### config.mk
export PLATFORM = ihp-sg13g2
export DESIGN_NAME = l5q1e_spram
export DESIGN_NICKNAME = d
export VERILOG_FILES = /design/src/rtl/l5q1e_spram.sv
export SDC_FILE = /design/constraint.sdc
export NUM_CORES = 1
export LEC_CHECK = 0
export BUFFER_PORTS_ARGS = -buffer_cell sg13g2_buf_2
export CAP_MARGIN = 30
export CORE_ASPECT_RATIO = 1.1
export CORE_MARGIN = 25
export CORE_UTILIZATION = 54
export CTS_CLUSTER_DIAMETER = 200
export DETAILED_ROUTE_END_ITERATION = 7
export PLACE_DENSITY = 0.89
export SETUP_SLACK_MARGIN = 0.02
export SLEW_MARGIN = 30
export SYNTH_ARGS = -nofsm -noshare
export SYNTH_HDL_FRONTEND = slang
export SYNTH_SLANG_ARGS = --single-unit
### constraint.sdc
create_clock -name clka -period 0.8 [get_ports clka]
set_input_delay 0.04 -clock clka [delete_from_list [all_inputs] [get_ports clka]]
set_output_delay 0.04 -clock clka [all_outputs]
set_load 0.02 [all_outputs]
### src/rtl/l5q1e_spram.sv
// l5q1e_spram: single-port synchronous RAM with registered read, selectable collision mode and optional output register
module l5q1e_spram #(
    parameter int                    DATA_WIDTH = 8,
    parameter int                    ADDR_WIDTH = 3,
    parameter                        WRITE_MODE = "WRITE_FIRST",
    parameter bit                    OUT_REG    = 1'b0,
    parameter logic [DATA_WIDTH-1:0] RST_VAL    = '0
) (
    input  logic                  clka,
    input  logic                  rsta,
    input  logic [0:0]            wea,
    input  logic [ADDR_WIDTH-1:0] addra,
    input  logic [DATA_WIDTH-1:0] dina,
    output logic [DATA_WIDTH-1:0] douta
);
    localparam int  DEPTH      = 2 ** ADDR_WIDTH;
    localparam bit  read_first = (WRITE_MODE == "READ_FIRST");
    localparam bit  no_change  = (WRITE_MODE == "NO_CHANGE");

    logic [DATA_WIDTH-1:0] mem [DEPTH] = '{default: '0};
    logic [DATA_WIDTH-1:0] latch = RST_VAL;
    logic [DATA_WIDTH-1:0] coll;

    // value the read latch takes when a write hits the same edge
    always_comb coll = no_change ? latch : read_first ? mem[addra] : dina;

    always_ff @(posedge clka) begin
        if (wea[0]) mem[addra] <= dina;
        if (rsta) latch <= RST_VAL;
        else latch <= wea[0] ? coll : mem[addra];
    end

    if (OUT_REG) begin : g_reg
        logic [DATA_WIDTH-1:0] pipe = RST_VAL;
        always_ff @(posedge clka) pipe <= rsta ? RST_VAL : latch;
        assign douta = pipe;
    end else begin : g_noreg
        assign douta = latch;
    end
endmodule

After elaboration in Yosys (flattened, before gate mapping) --
Memories as Yosys holds them, arrays and structs flattened. A register that Yosys moved wholly into a read port is not among the register bits. Cells that the tools add are included.
Word-level totals: bits in registers 0, RAM bits 64, output and inout port bits 8, word-level logic and storage cells 3, memories kept 1
Cells by class: multiplexer cells 2
Memory list:
- mem | depth 8, bits a word 8, rd ports 1, clocked after Yosys merged registers in 1, wr ports 1, RTL line 20 | logic [DATA_WIDTH-1:0] mem [DEPTH] = '{default: '0};
Operators with widths (count):
- two-way mux 1 bit | 2

Logic depth before layout (Yosys ltp) --
Gate-level depths: netlist of run 1.
word-level depth 2, depth in mapped cells 6, gate-level depth less buffers 4

Least setup slack after synthesis of run 1 --
No wires, ideal clock.
path kind input to register, start point input addra[0], end point memory mem[6][6], library setup time 0.122 ns, arrival time 0.608 ns, required time 0.678 ns, path slack 0.070 ns, stages on the path 4, path through buf_16 -> nand2b_2 -> nor2_2 -> mux2_1
RTL lines:
- start, declared | RTL line 12 | input logic [ADDR_WIDTH-1:0] addra,
- end, declared | RTL line 20
No word-level cell before the write port.

==> results of run 1 <==
-- cells by family after synthesis --
kind of cell,count (synthesis),synth area share [%]
multiplexers,74,22.4
AO/OA/AOI/OAI,36,6.37
AND/OR/NAND/NOR,59,9.04
other,1,0.116
flip-flops,72,56.3
buffers and inverters,21,5.73
-- routing by layer --
metal	GRT usage (%)	part of all wire [%]	up-vias
Metal1	-	-	1246
Metal2	17.0	57	1087
Metal3	8.95	40	49
Metal4	0.185	2.8	2
Metal5	0	0.22	-
-- what timing repair did --
action	CTS	global route
resized for setup	2	8
hold buffers	9	3
endpoints found under the hold margin	58	3
setup buffers	0	4
pin swaps	2	8
setup endpoints to repair	1	6
-- state kept, by name (all words and copies together), names as in the netlist --
signal,cells
mem,64
douta,8
-- cell type report --
class                           count  area, µm²
Sequential cell                    72       3550
Fill cell                         462       3340
Multi-Input combinational cell    169       2370
Timing Repair Buffer               79        958
Tie cell                           72        523
Clock buffer                       17        392
Clock inverter                      8       43.5
Inverter                            7       38.1
-- worst max-delay path by stage --
stage	startpoint	endpoint	slack, ns	cells after the start
final	mem[4][4]	douta[4]	-0.004	4
after global placement	addra[0]	douta[2]	-0.09	6
after global routing	mem[2][1]	douta[1]	-0.04	4
after floorplan	addra[0]	mem[6][6]	0.07	4
after CTS	mem[5][4]	douta[4]	0.01	4
after detailed placement	addra[0]	douta[4]	-0.14	6
-- stage by stage --
stage	TNS, ns	hold WS, ns	util [%]
3_3_place_gp	-2.55	0.241	64.2
2_1_floorplan	0	0.0927	-
6_report	-0.00355	0.0156	70.2
5_1_grt	-0.0763	0.0118	70.2
4_1_cts	0	-0.0363	69.4
3_5_place_dp	-3.35	0.238	64.2
-- synthesized netlist by cell type, drive strengths merged, types with 3 or more instances --
master  instances  area share [%]
dfrbpq         72              56
buf            14             5.1
a21oi           5            0.72
nor2           10             1.5
nand2          20             2.5
mux4            3             1.8
mux2           71              21
a221oi          9             2.1
nand2b          9             1.7
o21ai          12             1.7
nor2b           4            0.70
a21o            3            0.61
and2            3            0.46
a22oi           7             1.2
inv             7            0.61
or2             6            0.87
-- critical path: stages (launching register included) --
cell and delay (ns):
dfrbpq_2 0.19, mux2_1 0.12, a22oi_1 0.06, or2_1 0.13
a221oi_1 0.16
-- power breakdown --
part	switching (W)	internal (W)	total [W]
sequential	0.000264	0.00578	0.00604
clock	0.000956	0.00153	0.00249
combinational	0.000442	0.000670	0.00111
total	0.00166	0.00798	0.00964
==> flow_metrics.env, run 1 <==
export IMPL_stdcell_area_mm2=0.00787
export IMPL_status="finished with violations"
export IMPL_hold_depth=3
export IMPL_worstSetupPathType="register to register"
export IMPL_tapcell_inserted=0
export IMPL_wl_um=10900
export IMPL_placed_area_mm2=0.00719
export IMPL_dp_cells=383
export IMPL_clockBufferDepth=2
export IMPL_synth_avg_cell_area_um2=23.8
export IMPL_r2r_end="douta[4]"
export IMPL_drv_fanout=1
export IMPL_dieArea_mm2=0.0249
export IMPL_firstDrtPassIters=4
export IMPL_gr_total_overflow=0
export IMPL_worstPathRequired_ns=0.98
export IMPL_hold_violations=0
export IMPL_finalCriticalPeriod_ns=0.804
export IMPL_synth_seq_area_share_pct=56.3
export IMPL_grt_start_max_net_pins=17
export IMPL_clk_pin_slew_ns=0.03
export IMPL_insertion_delay_ns=0.33
export IMPL_worst_hold_path_type="input pin to register"
export IMPL_clkSinkCount=72
export IMPL_r2r_setup_slack_ns=-0.004
export IMPL_rows=29
export IMPL_die_x_um=153
export IMPL_core_mm2=0.0112
export IMPL_final_nets=432
export IMPL_dr_wl_metal3_um=4420
export IMPL_arrival_ns=0.98
export IMPL_drc=0
export IMPL_area_growth_syn_to_layout_pct=25.6
export IMPL_r2r_start="mem[4][4]"
export IMPL_mostFrequentLayoutCells="72 x tiehi, 69 x mux2_1, 62 x dfrbpq_1"
export IMPL_metal2_length_um=6190
export IMPL_cts_buffers=17
export IMPL_dr_wl_metal4_um=301
export IMPL_grt_pass1_vias=2480
export IMPL_drt_iter0_drc=179
export IMPL_h_tree_depth=4
export IMPL_grt_antenna_before_repair=0
export IMPL_die_h_um=163
export IMPL_setup_viol=1
export IMPL_p_total_w=0.00964
export IMPL_synthDistinctLibCells=32
export IMPL_slew_viol_final=0
export IMPL_wl_per_cell_um=25.8
export IMPL_timing_fmax_ghz=1.24
export IMPL_hp_start="wea"
export IMPL_worst_pin_slew_ns=0.187
export IMPL_syn_cell_area_mm2=0.00627
export IMPL_p_leak_nw=275
export IMPL_startpoint_type="register"
export IMPL_cap_violations=0
export IMPL_drive_gt1_share_pct=21.5
export IMPL_tritoncts="done"
export IMPL_grtUsageTotal_pct=6.27
export IMPL_antenna_left=0
export IMPL_via_per_inst=5.62
export IMPL_pre_cts_ws_ns=-0.141
export IMPL_fin_skew_ns=0.00245
export IMPL_failed_checks="max-fanout violations, negative setup slack"
export IMPL_io_buffers=21
export IMPL_instances_no_fill=424
export IMPL_initial_core_util_pct=55.9
export IMPL_worst_r2r_path_depth=4
export IMPL_finalCritPeriodShare_pct=100
export IMPL_power_density_mw_per_mm2=1230
export IMPL_peakVddDrop_mv=9.58
export IMPL_ioPinCount=22
export IMPL_vias=2384
export IMPL_post_dp_hpwl_um=8280
export IMPL_setup_worst_path_end_class="register"
export IMPL_grt_pass1_wl_um=17000
export IMPL_netlist_instances=263
export IMPL_routabilityCongestion=0.472
export IMPL_slew_headroom_pct=92.5
export IMPL_ys_flop_type="dfrbpq_1"
export IMPL_antenna_cells=0
export IMPL_rsz0062_at_grt="yes"
export IMPL_ys_seq_elements=72
export IMPL_cp_max_fo=2
export IMPL_ys_warn_count=1
export IMPL_root_buffer="buf_4"
export IMPL_min_to="douta[3]"
export IMPL_layout_commonest_cell="tiehi"
export IMPL_fin_ws_ns=-0.00355
Note: power is estimated with default switching activity, not from simulation.
==> run 2, diff against run 1 <==
Settings changed: CAP_MARGIN 30 to default, CORE_UTILIZATION 54 to 35, PLACE_DENSITY 0.89 to 0.65, SLEW_MARGIN 30 to 20.
==> run 2 against run 1 <==
  * The run ends with max-fanout violations unresolved
  * Worst setup slack improved by 0.038 ns
  * Largest cell class unchanged
  * Sequential power about the same
  * Die area increased by 36%
  * Maximum frequency increased by 4.9%
  * Clock-buffer cell count unchanged
==> flow_metrics.env, run 2 (synthesis results as in run 1) <==
export IMPL_routabilityCongestion=0.473
export IMPL_grt_antenna_before_repair=0
export IMPL_fillers=999
export IMPL_setup_viol=0
export IMPL_crit_slowest_cell="dfrbpq_1"
export IMPL_critPathMaxStageDelay_ns=0.18
export IMPL_tritoncts="done"
export IMPL_slew_headroom_pct=92.0
export IMPL_grt_pass1_wl_um=16700
export IMPL_instances_no_fill=426
export IMPL_clkSinkCount=72
export IMPL_rsz0062_at_grt="yes"
export IMPL_largest_register_ffs=64
export IMPL_drive_gt1_share_pct=22.3
export IMPL_grtUsageTotal_pct=4.63
export IMPL_setup_worst_path_end_class="register"
export IMPL_initial_core_util_pct=36.3
export IMPL_core_mm2=0.0172
export IMPL_p_total_w=0.00965
export IMPL_firstDrtPassIters=4
export IMPL_cap_violations=0
export IMPL_startpoint_type="register"
export IMPL_pre_cts_ws_ns=-0.155
export IMPL_root_buffer="buf_4"
export IMPL_final_nets=434
export IMPL_gr_total_overflow=0
export IMPL_peakVddDrop_mv=13.4
export IMPL_via_per_inst=5.45
export IMPL_finalCriticalPeriod_ns=0.766
export IMPL_crit_chain="mux2_1 -> a21o_1 -> a221oi_1 -> a221oi_1"
export IMPL_h_tree_depth=4
export IMPL_fin_skew_ns=0.00218
export IMPL_insertion_delay_ns=0.34
export IMPL_tapcell_inserted=0
export IMPL_cts_buffers=17
export IMPL_drc=0
export IMPL_clockBufferDepth=2
export IMPL_worstPathRequired_ns=0.99
export IMPL_status="finished with violations"
export IMPL_holdWs_ns=0.0193
export IMPL_layout_commonest_cell="tiehi"
export IMPL_io_buffers=21
export IMPL_cp_buffers_inverters=0
export IMPL_die_x_um=178
export IMPL_wl_per_cell_um=25.3
export IMPL_dp_cells=385
export IMPL_cp_top_family="compound AO/OA/AOI/OAI gates"
export IMPL_drv_fanout=1
export IMPL_cpMostUsedCell="a221oi_1"
export IMPL_die_h_um=190
export IMPL_arrival_ns=0.95
export IMPL_cp_max_fo=2
export IMPL_power_density_mw_per_mm2=1220
export IMPL_r2r_setup_slack_ns=0.03
export IMPL_p_leak_nw=638
export IMPL_ioPinCount=22
export IMPL_clk_pin_slew_ns=0.03
export IMPL_worst_pin_slew_ns=0.201
export IMPL_regMostFlops="mem"
export IMPL_grt_start_max_net_pins=17
export IMPL_antenna_cells=0
export IMPL_finalCritPeriodShare_pct=95.7
export IMPL_drt_iter0_drc=125
export IMPL_antenna_left=0
export IMPL_worstSetupPathType="register to register"
export IMPL_finalSetupTns_ns=0
export IMPL_wl_um=10800
export IMPL_worst_hold_path_type="input pin to register"
export IMPL_slew_viol_final=0
export IMPL_fin_ws_ns=0.0342
export IMPL_dieArea_mm2=0.0338
export IMPL_timing_fmax_ghz=1.31
export IMPL_vias=2321
export IMPL_grt_pass1_vias=2511
export IMPL_rows=36
export IMPL_mostFrequentLayoutCells="72 x tiehi, 69 x mux2_1, 63 x dfrbpq_1"
export IMPL_post_dp_hpwl_um=8130
export IMPL_area_growth_syn_to_layout_pct=26.1
export IMPL_hold_violations=0
export IMPL_failed_checks="max-fanout violations"
run 2: through the flow:
step	instance area, µm²	util [%]
after floorplan	6780	-
after global placement	7230	41.9
after detailed placement	7230	41.9
after CTS	7840	45.5
after global routing	7900	45.8
final	7900	45.8
run 2: timing repair:
item | CTS | global route
endpoints found under the setup margin | 1 | 7
hold endpoints to repair | 60 | 0
pin swaps | 1 | 8
setup buffers | 2 | 4
hold buffers | 10 | 0
resized for setup | 0 | 11
run 2: area by class of cell:
type / count / area, µm² / area share [%]
inverters: 7 / 38.1 / 0.482
multi-input cells: 169 / 2380 / 30.2
flip-flops and latches: 72 / 3540 / 44.8
repair buffers: 81 / 978 / 12.4
clock inverters: 8 / 43.5 / 0.551
clock buffers: 17 / 392 / 4.96
tie cells: 72 / 523 / 6.61
run 2: where the power goes:
group	total (W)	switching, W	internal (W)
combinational	0.00111	0.000434	0.000680
clock	0.00252	0.000977	0.00154
sequential	0.00602	0.000244	0.00577
total	0.00965	0.00166	0.00799
run 2: routing by layer:
metal | GRT usage [%] | vias to the layer above | wire [µm]
Metal1 | - | 1260 | -
Metal2 | 11.3 | 1016 | 5880
Metal3 | 7.50 | 39 | 4650
Metal4 | 0.0921 | 6 | 221
Metal5 | 0 | - | 26
run 2: worst reg2reg max path: stages (launching register included):
cell	delay, ns
dfrbpq_1	0.18
mux2_1	0.10
a21o_1	0.10
a221oi_1	0.04
a221oi_1	0.18
run 2: final timing paths:
path / end / startpoint / cells past startpoint
worst max-delay path: douta[5] / mem[2][5] / 4
worst min-delay path: douta[3] / wea / 3
worst max register to register: douta[5] / mem[2][5] / 4
worst min register to register: mem[7][1] / mem[7][1] / 2
==> run 3, diff against run 2 <==
Settings changed: PLACE_DENSITY 0.65 to default, PLACE_DENSITY_LB_ADDON from default to 0.1.
==> run 3 against run 2 <==
  * The run still ends with max-fanout violations unresolved
  * Global-route usage is 0.11 points higher
  * Sequential share of layout area is 0.20 points higher
  * First-iteration DRC count is 29% lower
  * Critical path depth stayed put
  * Non-clock buffer count is 4 higher
  * Clock power hardly changed
  * Die area stayed put
  * Critical endpoint is now douta[4]
  * Largest cell class unchanged
==> flow_metrics.env, run 3 (synthesis results as in run 1) <==
export IMPL_status="finished with violations"
export IMPL_failed_checks="max-fanout violations"
export IMPL_grtUsageTotal_pct=4.74
export IMPL_p_total_w=0.00959
export IMPL_grt_antenna_before_repair=0
export IMPL_worstPathRequired_ns=0.98
export IMPL_root_buffer="buf_4"
export IMPL_setup_worst_path_end_class="register"
export IMPL_post_dp_hpwl_um=8400
export IMPL_antenna_cells=0
export IMPL_drc=0
export IMPL_multi_input_comb_area_mm2=0.00238
export IMPL_area_growth_syn_to_layout_pct=25.2
export IMPL_routabilityCongestion=0.473
export IMPL_finish_utilization_pct=45.5
export IMPL_grt_pass1_wl_um=17200
export IMPL_worst_hold_path_type="input pin to register"
export IMPL_final_nets=438
export IMPL_p_comb_share_pct=11.3
export IMPL_seq_area_mm2=0.00353
export IMPL_fillers=1037
export IMPL_arrival_ns=0.95
export IMPL_pwr_share_clk_pct=26.3
export IMPL_fin_skew_ns=0.00220
export IMPL_dp_cells=395
export IMPL_p_int_w=0.00795
export IMPL_gr_total_overflow=0
export IMPL_startpoint_type="register"
export IMPL_power_density_mw_per_mm2=1220
export IMPL_seqPwrFrac_pct=62.4
export IMPL_finalSetupTns_ns=0
export IMPL_rows=36
export IMPL_hold_violations=0
export IMPL_clkSinkCount=72
export IMPL_core_mm2=0.0172
export IMPL_drt_iter0_drc=89
export IMPL_cap_violations=0
export IMPL_drv_fanout=1
export IMPL_instances_no_fill=430
export IMPL_vias=2315
export IMPL_worstSetupPathType="register to register"
export IMPL_timing_fmax_ghz=1.30
export IMPL_r2r_end="douta[4]"
export IMPL_clockBufferDepth=2
export IMPL_grt_use_metal4_pct=0
export IMPL_mostFrequentLayoutCells="72 x tiehi, 69 x mux2_1, 69 x dfrbpq_1"
export IMPL_worstSetupEndpoint="douta[4]"
export IMPL_die_x_um=178
export IMPL_wl_per_cell_um=25.9
export IMPL_dieArea_mm2=0.0338
export IMPL_finalCriticalPeriod_ns=0.772
export IMPL_cts_buffers=17
export IMPL_worst_pin_slew_ns=0.193
export IMPL_gr_usage_metal2_pct=10.8
export IMPL_setup_viol=0
export IMPL_via_per_inst=5.38
export IMPL_tapcell_inserted=0
export IMPL_ioPinCount=22
export IMPL_hold_depth=4
export IMPL_finalCritPeriodShare_pct=96.5
export IMPL_grt_start_max_net_pins=17
export IMPL_cp_max_fo=2
export IMPL_slew_headroom_pct=92.3
export IMPL_wl_um=11100
export IMPL_worst_r2r_path_depth=4
export IMPL_layout_commonest_cell="tiehi"
export IMPL_slew_viol_final=0
export IMPL_antenna_left=0
export IMPL_rsz0062_at_grt="yes"
export IMPL_r2r_start="mem[6][4]"
export IMPL_p_leak_nw=631
export IMPL_regMostFlops="mem"
export IMPL_io_buffers=21
export IMPL_die_h_um=190
export IMPL_p_sw_share_pct=17.1
export IMPL_clk_pin_slew_ns=0.03
export IMPL_cp_startpoint="mem[6][4]"
export IMPL_r2r_setup_slack_ns=0.03
export IMPL_h_tree_depth=4
export IMPL_tritoncts="done"
export IMPL_metal3_usage_pct=8.37
export IMPL_largest_register_ffs=64
export IMPL_insertion_delay_ns=0.33
export IMPL_drive_gt1_share_pct=19.8
export IMPL_firstDrtPassIters=4
export IMPL_peakVddDrop_mv=11.1
export IMPL_grt_pass1_vias=2587
export IMPL_top_usage_layer="Metal2"
export IMPL_power_switching_w=0.00164
export IMPL_initial_core_util_pct=36.3
-- run 3: cell count changes in the layout (fill, tap and decap cells not counted), sizes merged --
| cell | delta |
|---|---|
| dlygate4sd3 | -1 |
| buf | +5 |
-- run 3: what timing repair did --
action                                  4_1_cts  5_1_grt
hold buffers                                  9        0
setup buffers                                 0        1
resized for setup                             1        3
endpoints found under the hold margin        56        0
pin swaps                                     1        1
endpoints found under the setup margin        1        6
-- run 3: worst max-delay path, cell delays in order, from the launching register on --
cell and delay (ns):
dfrbpq_2 0.19, mux2_2 0.10, a22oi_1 0.07, and3_1 0.10
a221oi_1 0.16
-- run 3: per-stage QoR --
stage                     hold slack (ns)  area (µm²)  worst slack [ns]
after floorplan                    0.0927        6780            0.0698
after global placement              0.254        7240            -0.170
after detailed placement            0.268        7240            -0.163
after CTS                          0.0304        7830            0.0142
after global routing               0.0361        7840           -0.0256
final                              0.0431        7840            0.0282
-- run 3: power by group through the flow --
stage	registers [W]	logic, W	clock network (W)
floorplan	0.00596	0.000794	0
global placement	0.00605	0.00103	0
detailed placement	0.00603	0.00105	0
CTS	0.00599	0.00109	0.00260
global route	0.00604	0.00120	0.00274
finish	0.00598	0.00108	0.00253
-- run 3: how the worst min path moves through the flow --
stage	start	end	slack [ns]
3_5_place_dp	rsta	douta[7]	0.27
5_1_grt	wea	douta[7]	0.04
6_report	wea	douta[7]	0.04
3_3_place_gp	dina[0]	mem[5][0]	0.25
2_1_floorplan	rsta	douta[7]	0.09
4_1_cts	wea	douta[7]	0.03
-- run 3: final cells by class --
cell class | instances | share of cell area, %
tie | 72 | 6.66
clock buffer | 17 | 5.00
sequential | 72 | 45.0
multi-input combinational | 169 | 30.3
clock inverter | 8 | 0.555
timing repair buffer | 85 | 11.9
inverter | 7 | 0.486
-- run 3: routing by layer --
| metal | wire length, µm | vias up | part of all wire (%) |
|---|---|---|---|
| Metal1 | - | 1265 | - |
| Metal2 | 5730 | 1035 | 52 |
| Metal3 | 5330 | 13 | 48 |
| Metal4 | 60 | 2 | 0.54 |
| Metal5 | 1 | - | 0.0090 |
